[src/rtl/display_scan_if.sv]
// display_scan_if: memory read port, buffer-swap handshake and HUB75 panel pins of display_scan
interface display_scan_if #(
    parameter int rows = 8,
    parameter int columns = 32,
    parameter int bitdepth = 8
);
    localparam int rw = rows > 1 ? $clog2(rows) : 1;
    localparam int cw = columns > 1 ? $clog2(columns) : 1;
    logic                  swap;
    logic                  swap_done;
    logic                  flip;
    logic [rw-1:0]         rrow;
    logic [cw-1:0]         rcol;
    logic [3*bitdepth-1:0] rdata;
    logic                  panel_clk;
    logic                  panel_lat;
    logic                  panel_oe;
    logic [rw-1:0]         panel_addr;
    logic                  panel_r;
    logic                  panel_g;
    logic                  panel_b;
    modport master (
        input  swap, rdata,
        output swap_done, flip, rrow, rcol,
        output panel_clk, panel_lat, panel_oe, panel_addr, panel_r, panel_g, panel_b
    );
    modport slave (
        output swap, rdata,
        input  swap_done, flip, rrow, rcol,
        input  panel_clk, panel_lat, panel_oe, panel_addr, panel_r, panel_g, panel_b
    );
endinterface

[src/rtl/display_scan.sv]
// display_scan: BCM scan-out of the displayed buffer to a HUB75 panel; DISPLAY_SCAN_DIM_EN adds a dim input that shortens the lit part of SHOW
module display_scan #(
    parameter int rows = 8,
    parameter int columns = 32,
    parameter int bitdepth = 8,
    parameter int show_base = 4
) (
    input logic clk,
    input logic rst,
`ifdef DISPLAY_SCAN_DIM_EN
    input logic [1:0] dim,
`endif
    display_scan_if.master bus
);
    localparam int cw = columns > 1 ? $clog2(columns) : 1;
    localparam int rw = rows > 1 ? $clog2(rows) : 1;
    localparam int pw = bitdepth > 1 ? $clog2(bitdepth) : 1;
    localparam int shift_end = 2 * columns;
    localparam int show_max = show_base << (bitdepth - 1);
    localparam int nw = $clog2((shift_end > show_max ? shift_end : show_max) + 1);
    localparam logic [1:0] st_shift = 2'd0;
    localparam logic [1:0] st_blank = 2'd1;
    localparam logic [1:0] st_latch = 2'd2;
    localparam logic [1:0] st_show  = 2'd3;

    logic [1:0]          state;
    logic [nw-1:0]       cnt;
    logic [pw-1:0]       plane;
    logic                pending;
    logic [31:0]         show_len;
    logic                show_last;
    logic                plane_last;
    logic                frame_end;
    logic                do_swap;
    logic [bitdepth-1:0] red;
    logic [bitdepth-1:0] grn;
    logic [bitdepth-1:0] blu;

    assign red = bus.rdata[3*bitdepth-1:2*bitdepth];
    assign grn = bus.rdata[2*bitdepth-1:bitdepth];
    assign blu = bus.rdata[bitdepth-1:0];
    assign show_len = 32'(show_base) << plane;
    assign show_last = state == st_show && 32'(cnt) == show_len - 32'd1;
    assign plane_last = 32'(plane) == 32'(bitdepth - 1);
    assign frame_end = show_last && plane_last && 32'(bus.rrow) == 32'(rows - 1);
    assign do_swap = frame_end && (pending || bus.swap);

    // Odd SHIFT cycles load data with the clock low, even ones raise it, so data is always set up a cycle ahead
    assign bus.panel_clk = state == st_shift && cnt != '0 && !cnt[0];
    assign bus.panel_lat = state == st_latch;
`ifdef DISPLAY_SCAN_DIM_EN
    assign bus.panel_oe = !(state == st_show && 32'(cnt) < (show_len >> dim));
`else
    assign bus.panel_oe = state != st_show;
`endif

    // Phase sequencer: cnt times each phase, plane steps after every SHOW
    always_ff @(posedge clk or posedge rst) begin
        if (rst) begin
            state <= st_shift;
            cnt   <= '0;
            plane <= '0;
        end else begin
            case (state)
                st_shift: begin
                    state <= 32'(cnt) == 32'(shift_end) ? st_blank : st_shift;
                    cnt   <= 32'(cnt) == 32'(shift_end) ? '0 : cnt + nw'(1);
                end
                st_blank: state <= st_latch;
                st_latch: begin
                    state <= st_show;
                    cnt   <= '0;
                end
                default: begin
                    state <= show_last ? st_shift : st_show;
                    cnt   <= show_last ? '0 : cnt + nw'(1);
                    plane <= show_last ? (plane_last ? '0 : plane + pw'(1)) : plane;
                end
            endcase
        end
    end

    // Column fetch: rdata for column c arrives on odd cycle 2c+1, captured as the address moves on
    always_ff @(posedge clk or posedge rst) begin
        if (rst) begin
            bus.rcol    <= '0;
            bus.panel_r <= 1'b0;
            bus.panel_g <= 1'b0;
            bus.panel_b <= 1'b0;
        end else if (state == st_shift && cnt[0]) begin
            bus.rcol    <= 32'(bus.rcol) == 32'(columns - 1) ? '0 : bus.rcol + cw'(1);
            bus.panel_r <= red[plane];
            bus.panel_g <= grn[plane];
            bus.panel_b <= blu[plane];
        end
    end

    // Row address steps after the last plane; the panel row follows it on entry to LATCH
    always_ff @(posedge clk or posedge rst) begin
        if (rst) begin
            bus.rrow       <= '0;
            bus.panel_addr <= '0;
        end else begin
            if (state == st_blank)
                bus.panel_addr <= bus.rrow;
            if (show_last && plane_last)
                bus.rrow <= 32'(bus.rrow) == 32'(rows - 1) ? '0 : bus.rrow + rw'(1);
        end
    end

    // Swap requests are remembered until the frame boundary, the only point where flip may change
    always_ff @(posedge clk or posedge rst) begin
        if (rst) begin
            bus.flip      <= 1'b0;
            bus.swap_done <= 1'b0;
            pending       <= 1'b0;
        end else begin
            bus.flip      <= bus.flip ^ do_swap;
            bus.swap_done <= do_swap;
            pending       <= !frame_end && (pending || bus.swap);
        end
    end
endmodule

[src/flat_wrapper.sv]
// flat-port wrapper written by rule: the top's interface ports become plain ports
module display_scan_flat 
#(
    parameter int rows = 8,
    parameter int columns = 32,
    parameter int bitdepth = 8,
    parameter int show_base = 4
)
  (clk, rst, bus_swap, bus_rdata, bus_swap_done, bus_flip, bus_rrow, bus_rcol, bus_panel_clk, bus_panel_lat, bus_panel_oe, bus_panel_addr, bus_panel_r, bus_panel_g, bus_panel_b);
  display_scan_if #(.rows(rows), .columns(columns), .bitdepth(bitdepth)) bus_i ();
  input logic clk;
  input logic rst;
  input wire logic [$bits(bus_i.swap)-1:0] bus_swap;
  input wire logic [$bits(bus_i.rdata)-1:0] bus_rdata;
  output wire logic [$bits(bus_i.swap_done)-1:0] bus_swap_done;
  output wire logic [$bits(bus_i.flip)-1:0] bus_flip;
  output wire logic [$bits(bus_i.rrow)-1:0] bus_rrow;
  output wire logic [$bits(bus_i.rcol)-1:0] bus_rcol;
  output wire logic [$bits(bus_i.panel_clk)-1:0] bus_panel_clk;
  output wire logic [$bits(bus_i.panel_lat)-1:0] bus_panel_lat;
  output wire logic [$bits(bus_i.panel_oe)-1:0] bus_panel_oe;
  output wire logic [$bits(bus_i.panel_addr)-1:0] bus_panel_addr;
  output wire logic [$bits(bus_i.panel_r)-1:0] bus_panel_r;
  output wire logic [$bits(bus_i.panel_g)-1:0] bus_panel_g;
  output wire logic [$bits(bus_i.panel_b)-1:0] bus_panel_b;
  assign bus_i.swap = bus_swap;
  assign bus_i.rdata = bus_rdata;
  assign bus_swap_done = bus_i.swap_done;
  assign bus_flip = bus_i.flip;
  assign bus_rrow = bus_i.rrow;
  assign bus_rcol = bus_i.rcol;
  assign bus_panel_clk = bus_i.panel_clk;
  assign bus_panel_lat = bus_i.panel_lat;
  assign bus_panel_oe = bus_i.panel_oe;
  assign bus_panel_addr = bus_i.panel_addr;
  assign bus_panel_r = bus_i.panel_r;
  assign bus_panel_g = bus_i.panel_g;
  assign bus_panel_b = bus_i.panel_b;
  display_scan #(.rows(rows), .columns(columns), .bitdepth(bitdepth), .show_base(show_base)) u_core (.clk(clk), .rst(rst), .bus(bus_i));
endmodule
[config.mk]
export PLATFORM = asap7
export DESIGN_NAME = display_scan_flat
export DESIGN_NICKNAME = d
export VERILOG_FILES = /design/src/rtl/display_scan_if.sv /design/src/rtl/display_scan.sv /design/src/flat_wrapper.sv
export SDC_FILE = /design/constraint.sdc
export NUM_CORES = 1
export LEC_CHECK = 0
export BUFFER_PORTS_ARGS = -buffer_cell BUFx2_ASAP7_75t_R
export CAP_MARGIN = 20
export CORE_MARGIN = 2.5
export CORE_UTILIZATION = 55
export CORNER = BC
export CTS_CLUSTER_SIZE = 25
export DETAILED_ROUTE_END_ITERATION = 16
export MAX_ROUTING_LAYER = M5
export PLACE_DENSITY = 0.8
export SYNTH_ARGS = -nofsm -noshare
export SYNTH_HDL_FRONTEND = slang
export SYNTH_SLANG_ARGS = --single-unit
[constraint.sdc]
# times in ps, capacitances in fF
create_clock -name clk -period 510 [get_ports clk]
set_input_delay 76.5 -clock clk [delete_from_list [all_inputs] [get_ports clk]]
set_output_delay 76.5 -clock clk [all_outputs]
set_load 2 [all_outputs]
Word-level counts from Yosys, hierarchy flattened
Index checks and enable logic that the tools add are counted.

operators by class
  order comparisons = 1
  bitwise logic cells = 2
  mux-type cells = 15
  reductions and logical operators = 15
  shift-type cells = 1
  eq/ne operators = 9
  add/sub/neg operators = 5

operators by type and width
  kind                                                                  number
  10-bit by 32-bit == test with 1-bit output                            1
  3-bit by 3-bit << shifter with 32-bit output, first input constant    1
  32-bit by 1-bit subtractor with 32-bit output, second input constant  1
  10-bit case mux with 3 select lines                                   1
  10-bit 2-to-1 mux                                                     2
  10-bit by 1-bit adder with 10-bit output, second input constant       1
  10-bit by 7-bit == test with 1-bit output, second input constant      1
  10-bit nonzero test                                                   1
  1-bit binary-select mux with 3-bit select                             3
  1-bit logical AND                                                     8
  3-bit by 1-bit adder with 3-bit output, second input constant         2
  3-bit == test, second input constant                                  2
  3-bit 2-to-1 mux                                                      2
  2-bit case mux with 3 select lines                                    1
  5-bit by 1-bit adder with 5-bit output, second input constant         1
  5-bit == test, second input constant                                  1
  5-bit 2-to-1 mux                                                      1
  2-bit == test, second input constant                                  2
  3-bit by 4-bit < comparator with 1-bit output, second input constant  1
  1-bit 2-to-1 mux                                                      4
  3-bit OR reduction                                                    1
  2-bit by 1-bit == test with 1-bit output, second input constant       1
  1-bit logical NOT                                                     2
  2-bit logical NOT                                                     1
  6 further kinds                                                       6

storage, ports and cells
  word-level logic and storage cells = 60
  bits of input ports = 27
  register bits after elaboration = 32
  output and inout bits = 19

Longest topological paths before layout
Gate-level depths: netlist of run 1.

  depth after elaboration = 8
  mapped depth = 8

Worst setup path after synthesis of run 1
No wires, ideal clock.

  path kind = flip-flop to flip-flop
  from = register u_core.plane[1]
  to = register, netlist name u_core.bus.rrow[0]
  setup time = 14.7 ps
  arrival = 189.6 ps
  slack = 305.7 ps
  cell stages (with the launch flop) = 7
  period minus slack after synthesis = 204.3 ps
  required time = 495.3 ps
  cell sequence = DFFASRHQNx1 -> BUFx4f -> OAI21x1 -> AND4x1 -> OA211x2 -> AND5x1 -> XNOR2x2

on the way
  longest elaborated chain between the ends = 5

ends and longest elaborated chain
  what                                           line                 source
  start, declared                                display_scan.sv:28   logic [pw-1:0] plane;
  start signal, assigned                         display_scan.sv:77   plane <= show_last ? (plane_last ? '0 : plane + pw'(1)) : plane;
  3-bit by 3-bit << shifter with 32-bit output   display_scan.sv:42   assign show_len = 32'(show_base) << plane;
  32-bit by 1-bit subtractor with 32-bit output  display_scan.sv:43   assign show_last = state == st_show && 32'(cnt) == show_len - 32'd1;
  10-bit by 32-bit == test with 1-bit output     display_scan.sv:43
  1-bit logical AND                              display_scan.sv:43
  1-bit logical AND *                            display_scan.sv:106  if (show_last && plane_last)

Mark *: on every way between the ends. The rest lies on a longest branch, timed or not.
A chain may end at the register's enable or synchronous reset.

Worst setup path after layout of run 1
  from = register u_core.plane[1]
  to = register u_core.cnt[8]

on the way
  longest elaborated chain between the ends = 6

ends and longest elaborated chain
  what                                           line                source
  3-bit by 3-bit << shifter with 32-bit output   display_scan.sv:42
  32-bit by 1-bit subtractor with 32-bit output  display_scan.sv:43
  10-bit by 32-bit == test with 1-bit output     display_scan.sv:43
  1-bit logical AND                              display_scan.sv:43
  10-bit 2-to-1 mux                              display_scan.sv:76  cnt <= show_last ? '0 : cnt + nw'(1);
  10-bit case mux with 3 select lines            display_scan.sv:64  case (state)
  end signal, assigned                           display_scan.sv:67  cnt <= 32'(cnt) == 32'(shift_end) ? '0 : cnt + nw'(1);
  end signal, assigned                           display_scan.sv:76
  end, declared                                  display_scan.sv:27  logic [nw-1:0] cnt;

Every way passes these cells.

==> results.sh, run 1 <==
export IMPL_rsz0062_at_grt="no"
export IMPL_path_delay_family="flip-flops"
export IMPL_wl_m4_um=67
export IMPL_place_congestion=0.575
export IMPL_die_area_um2=157
export IMPL_fin_cells=356
export IMPL_max_slew_margin=0.367
export IMPL_die_w_um=12.5
export IMPL_syn_area_per_cell_um2=0.134
export IMPL_netlist_area_um2=31.3
export IMPL_synthArstFlopShare=1.00
export IMPL_ys_ff_latch=32
export IMPL_cts_hold_buf=0
export IMPL_hpwl_um=498
export IMPL_h_tree_depth=2
export IMPL_synthFlopType="DFFASRHQNx1"
export IMPL_grt_max_degree=33
export IMPL_synthToLayoutAreaGrowth_pct=17.5
export IMPL_pin_count=46
export IMPL_drive_gt1_frac=0.377
export IMPL_post_drt_wl_per_cell_um=1.75
export IMPL_vdd_drop_max_mv=0.949
export IMPL_hold_viol=0
export IMPL_routed_wl_um=622
export IMPL_yosysUniqueCellTypes=34
export IMPL_drt_pass1_iterations=3
export IMPL_post_route_period_util=0.564
export IMPL_synth_cells=233
export IMPL_power_density_nw_per_um2=3660
export IMPL_grt_usage=0.0633
export IMPL_grt_pass1_wl_um=984
export IMPL_drv_cap=0
export IMPL_grt_pass1_vias=2083
export IMPL_seq_area_um2=12.1
export IMPL_drtIter0Drc=84
export IMPL_fin_tns_setup_ps=0
export IMPL_wl_m3_um=285
export IMPL_clk_latency_ps=37
export IMPL_layout_commonest_cell="BUFx2"
export IMPL_synthTopCellsByArea="DFFASRHQNx1, XNOR2x2, INVx1"
export IMPL_yosys_area_top_type_share=0.388
export IMPL_mostFrequentLayoutCells="BUFx2, INVx1, DFFASRHQNx1, TIEHIx1, NAND2x1"
export IMPL_cts_tree="built"
export IMPL_initial_core_util=0.575
export IMPL_status="finished, final reports clean"
export IMPL_cp_slowest_stage_delay_ps=121
export IMPL_clk_path_buf_depth=2
export IMPL_fmax_ghz=3.48
export IMPL_worstPathArrival_ps=312
export IMPL_cts_sinks=32
export IMPL_crit_fanout=32
export IMPL_clk_pin_slew_worst_paths_ps=21
export IMPL_vias=2228
export IMPL_fillers=308
export IMPL_wl_m2_um=223
export IMPL_ctsResizeCount=0
export IMPL_final_nets=329
export IMPL_power_leakage_nw=20.0
export IMPL_min_path_type="flop to flop"
export IMPL_clock_skew_ps=2.60
export IMPL_maxSlewViolCount=0
export IMPL_postCtsSetupRepairBufs=0
export IMPL_setup_viol=0
export IMPL_multi_input_comb_area_um2=15.7
export IMPL_period_minus_slack_ps=288
export IMPL_antenna_cells=0
export IMPL_path_buf_inv=0
export IMPL_endpoint_kind="flop"
export IMPL_worstSetupPathType="flop to flop"
export IMPL_cts_root_buf="BUFx2"
export IMPL_cts_buffers_inserted=5
export IMPL_drcViolationCount=0
export IMPL_fp_row_count=27
export IMPL_worst_pin_slew_ps=202
export IMPL_vias_per_cell=6.26
export IMPL_grt_overflow=0
export IMPL_fp_dieH_um=12.5
export IMPL_route_antenna_remaining_nets=0
export IMPL_core_um2=54.3
export IMPL_dp_cells=349
export IMPL_cp_required_ps=534
export IMPL_ys_warn_count=1
export IMPL_yosysTopAreaCell="DFFASRHQNx1"
export IMPL_path_cells="XOR2x2 > OR3x1 > NAND3x1 > OR4x2 > AND4x2"
export IMPL_crit_slowest_cell="DFFASRHQNx1"
export IMPL_io_buffers=45
export IMPL_seq_area_frac_synth=0.388
export IMPL_start_kind="flop"
## registers in the layout (all words and copies together), names as in the netlist, 2 cells and up
| signal | count |
|---|---|
| u_core.bus.panel_addr | 3 |
| u_core.bus.rcol | 5 |
| u_core.bus.rrow | 3 |
| u_core.cnt | 10 |
| u_core.plane | 3 |
| u_core.state | 2 |
## worst register-to-register path, delay by kind of cell (launching register included)
kind	cells	stage delay, ps
flops	1	121
xor+xnor	1	50
simple gates	4	104
## synth_stat cells (2+ instances only)
library cell,instances
OA211x2,16
OR5x1,4
NOR3x1,2
BUFx2,9
AO21x1,2
NOR2x1,6
AND4x1,7
XNOR2x2,17
DFFASRHQNx1,32
OR3x1,14
XOR2x2,2
BUFx6f,2
INVx1,44
OA21x2,4
OR2x2,7
AND5x1,2
AND3x1,12
AND2x2,5
AOI21x1,5
AND4x2,6
NAND2x1,19
OAI21x1,4
## worst paths after layout
path                       cells past startpoint                        endpoint                            from  slack, ps
min                                            1  u_core.bus.panel_r$_DFFE_PP0P_  u_core.bus.panel_r$_DFFE_PP0P_         40
max in group asynchronous                      2     u_core.plane[1]$_DFFE_PP0P_                             rst        390
max reg2reg                                    5       u_core.cnt[8]$_DFFE_PP0N_     u_core.plane[1]$_DFFE_PP0P_        222
max                                            5       u_core.cnt[8]$_DFFE_PP0N_     u_core.plane[1]$_DFFE_PP0P_        222
min reg2reg                                    1  u_core.bus.panel_r$_DFFE_PP0P_  u_core.bus.panel_r$_DFFE_PP0P_         40
min in group asynchronous                      2       u_core.bus.flip$_DFF_PP0_                             rst         87
## cells by family after synthesis
group	synth area share
AOI/OAI and AO/OA	0.140
xor gates and xnor gates	0.0975
buffers and inverters	0.107
DFF	0.388
other	0.00140
and+or+nand+nor	0.266
## metal layers
layer	global-route usage	vias up	share of wire
M2	0.102	1207	0.36
M5	0.0254	0	0.074
M7	-	-	0
M3	0.0886	111	0.46
M4	0.0226	32	0.11
M6	-	0	0
M1	-	878	-
## report_power, final
group	switching [W]	total (W)	internal (W)
clock	0.0000308	0.0000597	0.0000289
combinational	0.00000767	0.0000141	0.00000638
sequential	0.000000390	0.0000607	0.0000603
total	0.0000389	0.000134	0.0000956
## metrics by stage
step / util / power (W) / instance area, µm² / hold WS, ps / setup slack, ps
CTS: 0.676 / 0.000135 / 36.7 / 39.9 / 224
global route: 0.676 / 0.000139 / 36.7 / 40.7 / 212
floorplan: - / 0.0000707 / 32.6 / 38.1 / 306
detailed placement: 0.664 / 0.0000767 / 36.1 / 39.7 / 228
finish: 0.676 / 0.000134 / 36.7 / 40.0 / 222
global placement: 0.664 / 0.0000766 / 36.1 / 39.6 / 230
## area by class of cell
class | instances | area share
inverter | 44 | 0.0524
multi-input combinational | 142 | 0.429
clock buffer | 7 | 0.0183
tie | 32 | 0.0381
tap | 54 | 0.0429
sequential | 32 | 0.330
timing repair buffer | 45 | 0.0893
(Power assumes the default switching activity.)
==> inputs of run 2 (changes only) <==
--- a/config.mk
+++ b/config.mk
@@ -5,15 +5,16 @@
 export SDC_FILE = /design/constraint.sdc
 export NUM_CORES = 1
 export LEC_CHECK = 0
+export ABC_AREA = 1
 export BUFFER_PORTS_ARGS = -buffer_cell BUFx2_ASAP7_75t_R
 export CAP_MARGIN = 20
 export CORE_MARGIN = 2.5
-export CORE_UTILIZATION = 55
+export CORE_UTILIZATION = 51
 export CORNER = BC
 export CTS_CLUSTER_SIZE = 25
 export DETAILED_ROUTE_END_ITERATION = 16
 export MAX_ROUTING_LAYER = M5
-export PLACE_DENSITY = 0.8
+export PLACE_DENSITY = 0.78
 export SYNTH_ARGS = -nofsm -noshare
 export SYNTH_HDL_FRONTEND = slang
 export SYNTH_SLANG_ARGS = --single-unit
==> constraint.sdc (replaced) <==
# times in ps, capacitances in fF
create_clock -name clk -period 250 [get_ports clk]
set_input_delay 37.5 -clock clk [delete_from_list [all_inputs] [get_ports clk]]
set_output_delay 37.5 -clock clk [all_outputs]
set_load 2 [all_outputs]
==> results.sh, run 2 <==
export IMPL_m2_usage=0.0989
export IMPL_pin_count=46
export IMPL_ys_warn_count=1
export IMPL_drt_pass1_iterations=2
export IMPL_hold_viol=0
export IMPL_postCtsSetupRepairBufs=0
export IMPL_reg_largest_list="u_core.cnt (10), u_core.bus.rcol (5)"
export IMPL_grt_max_degree=33
export IMPL_mostFrequentLayoutCells="BUFx2, INVx1, DFFASRHQNx1, TIEHIx1, NOR2x1"
export IMPL_use_m4=0.0170
export IMPL_grt_overflow=0
export IMPL_crit_fanout=8
export IMPL_largest_register="u_core.cnt"
export IMPL_fp_row_count=29
export IMPL_grt_pass1_wl_um=1050
export IMPL_ctsResizeCount=0
export IMPL_grt_usage=0.0621
export IMPL_start_kind="flop"
export IMPL_power_leakage_nw=22.4
export IMPL_syn_area_per_cell_um2=0.135
export IMPL_synthToLayoutAreaGrowth_pct=20.9
export IMPL_vdd_drop_max_mv=1.64
export IMPL_maxSlewViolCount=0
export IMPL_r2r_start="u_core.plane[1]$_DFFE_PP0P_"
export IMPL_worstSetupPathType="flop to flop"
export IMPL_synth_comb_area_leader="simple AND/OR/NAND/NOR gates"
export IMPL_cts_tree="built"
export IMPL_core_um2=63.0
export IMPL_fp_dieH_um=13.1
export IMPL_cp_required_ps=275
export IMPL_layout_commonest_cell="BUFx2"
export IMPL_cts_sinks=32
export IMPL_drive_gt1_frac=0.350
export IMPL_reg2reg_to="u_core.plane[0]$_DFFE_PP0P_"
export IMPL_ff2ff_setup_slack_ps=11
export IMPL_drtIter0Drc=40
export IMPL_vias_per_cell=5.94
export IMPL_min_path_type="primary input to asynchronous set/reset pin"
export IMPL_status="finished, final reports clean"
export IMPL_synthFlopType="DFFASRHQNx1"
export IMPL_synthXorXnorAreaFrac=0.0774
export IMPL_h_tree_depth=2
export IMPL_worst_pin_slew_ps=72.8
export IMPL_synthArstFlopShare=1.00
export IMPL_synthTopCellsByCount="INVx1, DFFASRHQNx1, NOR2x1"
export IMPL_post_route_period_util=0.956
export IMPL_fin_hold_ws_ps=22.0
export IMPL_clk_latency_ps=38
export IMPL_worstPathArrival_ps=264
export IMPL_yosys_area_top_type_share=0.364
export IMPL_die_w_um=13.1
export IMPL_antenna_cells=0
export IMPL_largest_reg_flops=10
export IMPL_synth_compound_area_share=0.167
export IMPL_fin_tns_setup_ps=0
export IMPL_cts_buffers_inserted=5
export IMPL_ys_ff_latch=32
export IMPL_endpoint_kind="flop"
export IMPL_max_slew_margin=0.772
export IMPL_fmax_ghz=4.18
export IMPL_postLayoutCoreUtil=0.640
export IMPL_synth_most_common_cell="INVx1"
export IMPL_drv_cap=0
export IMPL_rsz0062_at_grt="no"
export IMPL_drcViolationCount=0
export IMPL_hpwl_um=553
export IMPL_gr_max_usage_layer="M2"
export IMPL_initial_core_util=0.530
export IMPL_synth_cells=248
export IMPL_seq_area_frac_synth=0.364
export IMPL_fillers=364
export IMPL_synthAdderAreaFrac=0
export IMPL_io_buffers=45
export IMPL_vias=2311
export IMPL_clock_skew_ps=3.17
export IMPL_final_nets=357
export IMPL_grt_pass1_vias=2211
export IMPL_yosysTopAreaCell="DFFASRHQNx1"
export IMPL_die_area_um2=171
export IMPL_place_congestion=0.593
export IMPL_r2r_cells=7
export IMPL_period_minus_slack_ps=239
export IMPL_yosys_area_share_simple=0.306
export IMPL_post_drt_wl_per_cell_um=1.69
export IMPL_power_density_nw_per_um2=6960
export IMPL_cts_root_buf="BUFx2"
export IMPL_clk_pin_slew_worst_paths_ps=23
export IMPL_cts_hold_buf=0
export IMPL_route_antenna_remaining_nets=0
export IMPL_netlist_area_um2=33.4
export IMPL_grtUsagem3=0.0870
export IMPL_clk_path_buf_depth=2
export IMPL_synthTopCellsByArea="DFFASRHQNx1, NOR2x1, XOR2x2"
export IMPL_yosysUniqueCellTypes=37
export IMPL_setup_viol=0
export IMPL_routed_wl_um=659
-- run 2: changes by cell type after synthesis, moves of 4 or more --
| cell | before | now |
|---|---|---|
| NOR2x1 | 6 | 27 |
| AND3x1 | 12 | 7 |
| OA211x2 | 16 | 0 |
| OAI21x1 | 4 | 8 |
| INVx1 | 44 | 36 |
| NAND3x1 | 1 | 7 |
| XNOR2x2 | 17 | 1 |
| AND4x2 | 6 | 0 |
| XOR2x2 | 2 | 14 |
| OA21x2 | 4 | 15 |
| OR3x1 | 14 | 1 |
| AO21x1 | 2 | 13 |
| NAND2x1 | 19 | 25 |
-- run 2: kinds of logic after synthesis --
family / after synthesis
buffers and inverters: 51
AND/OR/NAND/NOR: 97
other: 1
AO/OA/AOI/OAI: 51
flip-flops: 32
XOR/XNOR: 16
-- run 2: worst max-delay path by stage --
stage / start / end / depth (start not counted)
finish: u_core.plane[1]$_DFFE_PP0P_ / u_core.plane[0]$_DFFE_PP0P_ / 7
global route: u_core.plane[1]$_DFFE_PP0P_ / u_core.plane[0]$_DFFE_PP0P_ / 7
CTS: u_core.plane[1]$_DFFE_PP0P_ / u_core.plane[0]$_DFFE_PP0P_ / 7
detailed placement: u_core.plane[1]$_DFFE_PP0P_ / u_core.plane[0]$_DFFE_PP0P_ / 7
global placement: u_core.plane[1]$_DFFE_PP0P_ / u_core.plane[0]$_DFFE_PP0P_ / 7
floorplan: u_core.plane[2]$_DFFE_PP0P_ / u_core.bus.rrow[2]$_DFFE_PP0P_ / 8
-- run 2: power breakdown --
part / internal (W) / switching (W) / total, W / leakage [nW]
sequential: 0.000121 / 0.000000588 / 0.000121 / 3.44
combinational: 0.0000125 / 0.0000138 / 0.0000263 / 18.4
clock: 0.0000649 / 0.0000680 / 0.000133 / 0.571
total: 0.000198 / 0.0000823 / 0.000281 / 22.4
-- run 2: cell type report --
cell class / count / area [µm²] / share of cell area
Clock buffer: 7 / 0.714 / 0.0177
Clock inverter: 1 / 0.0729 / 0.00181
Inverter: 40 / 1.82 / 0.0452
Multi-Input combinational cell: 164 / 18.3 / 0.455
Sequential cell: 32 / 12.1 / 0.301
Tap cell: 58 / 1.69 / 0.0419
Tie cell: 32 / 1.40 / 0.0347
Timing Repair Buffer: 55 / 4.16 / 0.103
-- run 2: critical path, stage by stage (launching register included) --
cell and delay [ps]:
DFFASRHQNx1 70, NAND2x1 29, XOR2x2 26, NAND2x1 9, NOR2x1 16, NAND3x2 26
BUFx3 23, XOR2x2 25
-- run 2: per-layer routing --
layer | wire [µm] | share of wire
M2 | 239 | 0.36
M3 | 290 | 0.44
M4 | 60 | 0.091
M5 | 68 | 0.10
M6 | 0 | 0
M7 | 0 | 0
-- run 2: per-stage QoR --
step                worst slack, ps  area [µm²]  power [W]  std cells
floorplan                      39.7        34.7   0.000140        279
global placement               19.3        39.5   0.000152        381
detailed placement             15.9        39.5   0.000152        381
CTS                            12.9        40.3   0.000283        389
global route                   7.25        40.3   0.000289        389
finish                         10.9        40.3   0.000281        389
==> inputs of run 3 (changes only) <==
--- a/config.mk
+++ b/config.mk
@@ -6,15 +6,16 @@
 export NUM_CORES = 1
 export LEC_CHECK = 0
 export ABC_AREA = 1
-export BUFFER_PORTS_ARGS = -buffer_cell BUFx2_ASAP7_75t_R
 export CAP_MARGIN = 20
 export CORE_MARGIN = 2.5
-export CORE_UTILIZATION = 51
+export CORE_UTILIZATION = 55
 export CORNER = BC
 export CTS_CLUSTER_SIZE = 25
 export DETAILED_ROUTE_END_ITERATION = 16
+export DONT_BUFFER_PORTS = 1
 export MAX_ROUTING_LAYER = M5
-export PLACE_DENSITY = 0.78
+export PLACE_DENSITY = 0.76
+export RECOVER_POWER = 100
 export SYNTH_ARGS = -nofsm -noshare
 export SYNTH_HDL_FRONTEND = slang
 export SYNTH_SLANG_ARGS = --single-unit
==> results.sh, run 3 (synthesis results as in run 2) <==
export IMPL_clock_skew_ps=3.76
export IMPL_post_drt_wl_per_cell_um=1.92
export IMPL_die_w_um=12.8
export IMPL_pin_count=46
export IMPL_switchingPower_w=0.0000801
export IMPL_max_slew_margin=0.702
export IMPL_vias=2175
export IMPL_clk_path_buf_depth=2
export IMPL_seqPwrFrac=0.455
export IMPL_antenna_cells=0
export IMPL_power_leakage_nw=19.6
export IMPL_clk_latency_ps=38
export IMPL_ctsResizeCount=0
export IMPL_pwr_share_clk=0.485
export IMPL_rsz0062_at_grt="no"
export IMPL_vias_per_cell=6.38
export IMPL_hold_viol=0
export IMPL_drv_cap=0
export IMPL_synthToLayoutAreaGrowth_pct=10.2
export IMPL_clk_pin_slew_worst_paths_ps=24
export IMPL_vdd_drop_max_mv=2.23
export IMPL_cts_tree="built"
export IMPL_status="finished, final reports clean"
export IMPL_cts_hold_buf=0
export IMPL_grt_pass1_wl_um=1020
export IMPL_crit_fanout=7
export IMPL_path_cells="NOR2x2 > NAND2x2 > XOR2x2 > NAND3x1 > NOR3x2 > NAND3x1 > XOR2x2"
export IMPL_place_ws_ps=14.5
export IMPL_ff2ff_setup_slack_ps=10
export IMPL_reg_largest_list="u_core.cnt (10), u_core.bus.rcol (5)"
export IMPL_drtIter0Drc=51
export IMPL_cts_sinks=32
export IMPL_grt_pass1_vias=1970
export IMPL_cp_required_ps=275
export IMPL_drt_pass1_iterations=3
export IMPL_start_kind="flop"
export IMPL_initial_core_util=0.571
export IMPL_cp_slowest_stage_delay_ps=68
export IMPL_dp_cells=333
export IMPL_crit_slowest_cell="DFFASRHQNx1"
export IMPL_core_um2=58.4
export IMPL_power_w=0.000267
export IMPL_fin_cells=341
export IMPL_worstPathArrival_ps=265
export IMPL_largest_reg_flops=10
export IMPL_cts_buffers_inserted=5
export IMPL_grt_usage=0.0638
export IMPL_routed_wl_um=655
export IMPL_setup_viol=0
export IMPL_path_delay_family="simple AND/OR/NAND/NOR gates"
export IMPL_post_route_period_util=0.962
export IMPL_fmax_ghz=4.16
export IMPL_grt_overflow=0
export IMPL_power_frac_comb=0.060
export IMPL_switching_share=0.300
export IMPL_largest_register="u_core.cnt"
export IMPL_worst_pin_slew_ps=95.3
export IMPL_endpoint_kind="flop"
export IMPL_worstSetupPathType="flop to flop"
export IMPL_die_area_um2=164
export IMPL_io_buffers=0
export IMPL_hpwl_um=543
export IMPL_drive_gt1_frac=0.235
export IMPL_grt_max_degree=19
export IMPL_path_buf_inv=0
export IMPL_place_congestion=0.582
export IMPL_layout_commonest_cell="INVx1"
export IMPL_fp_dieH_um=12.8
export IMPL_period_minus_slack_ps=240
export IMPL_fp_row_count=28
export IMPL_mostFrequentLayoutCells="INVx1, DFFASRHQNx1, TIEHIx1"
export IMPL_postCtsSetupRepairBufs=0
export IMPL_route_antenna_remaining_nets=0
export IMPL_p_int_w=0.000187
export IMPL_fin_tns_setup_ps=0
export IMPL_maxSlewViolCount=0
export IMPL_final_nets=311
export IMPL_drcViolationCount=0
export IMPL_h_tree_depth=2
export IMPL_timing_final_ws_setup_ps=9.58
export IMPL_min_path_type="primary input to asynchronous set/reset pin"
export IMPL_power_density_nw_per_um2=7250
export IMPL_cts_root_buf="BUFx2"
-- run 3: power by group through the flow --
stage / combinational, W / sequential, W / clock, W
finish: 0.0000160 / 0.000122 / 0.000129
global route: 0.0000172 / 0.000122 / 0.000136
floorplan: 0.0000143 / 0.000125 / 0
global placement: 0.0000159 / 0.000125 / 0
detailed placement: 0.0000160 / 0.000125 / 0
CTS: 0.0000160 / 0.000121 / 0.000131
-- run 3: layout make-up --
class	instances	area [µm²]
inverters	40	1.79
clock inverters	1	0.0729
multi-input cells	164	18.3
well taps	56	1.63
clock buffers	7	0.671
flip-flops and latches	32	12.1
fillers	320	21.6
tie cells	32	1.40
repair buffers	9	0.787
-- run 3: through the flow --
stage / instance area, µm² / utilization / hold WS, ps
2_1_floorplan: 34.7 / - / 37.9
3_3_place_gp: 36.2 / 0.620 / 39.3
3_5_place_dp: 36.2 / 0.620 / 39.2
4_1_cts: 36.9 / 0.632 / 4.60
5_1_grt: 36.8 / 0.630 / 3.71
6_report: 36.8 / 0.630 / 4.79
-- run 3: final timing paths --
check	startpoint	endpoint	cells past startpoint
setup / recovery	u_core.plane[1]$_DFFE_PP0P_	u_core.bus.rrow[2]$_DFFE_PP0P_	7
hold / removal	rst	u_core.bus.panel_addr[1]$_DFFE_PP0P_	1
setup reg to reg	u_core.plane[1]$_DFFE_PP0P_	u_core.bus.rrow[2]$_DFFE_PP0P_	7
hold reg to reg	u_core.bus.panel_g$_DFFE_PP0P_	u_core.bus.panel_g$_DFFE_PP0P_	1
max in group asynchronous	rst	u_core.bus.panel_b$_DFFE_PP0P_	2
min in group clk	bus_swap	u_core.pending$_DFF_PP0_	2
-- run 3: worst reg2reg max path, stage delays in order, from the launching register on --
cell and delay (ps):
DFFASRHQNx1 68, NOR2x2 25, NAND2x2 24, XOR2x2 28, NAND3x1 15, NOR3x2 20
NAND3x1 19, XOR2x2 28
-- run 3: metal layers --
metal | wire (µm) | global-route usage | up-vias
M3 | 293 | 0.0854 | 123
M4 | 62 | 0.0179 | 43
M6 | 0 | - | 0
M5 | 60 | 0.0291 | 0
M2 | 238 | 0.109 | 1181
M1 | - | - | 828
M7 | 0 | - | -
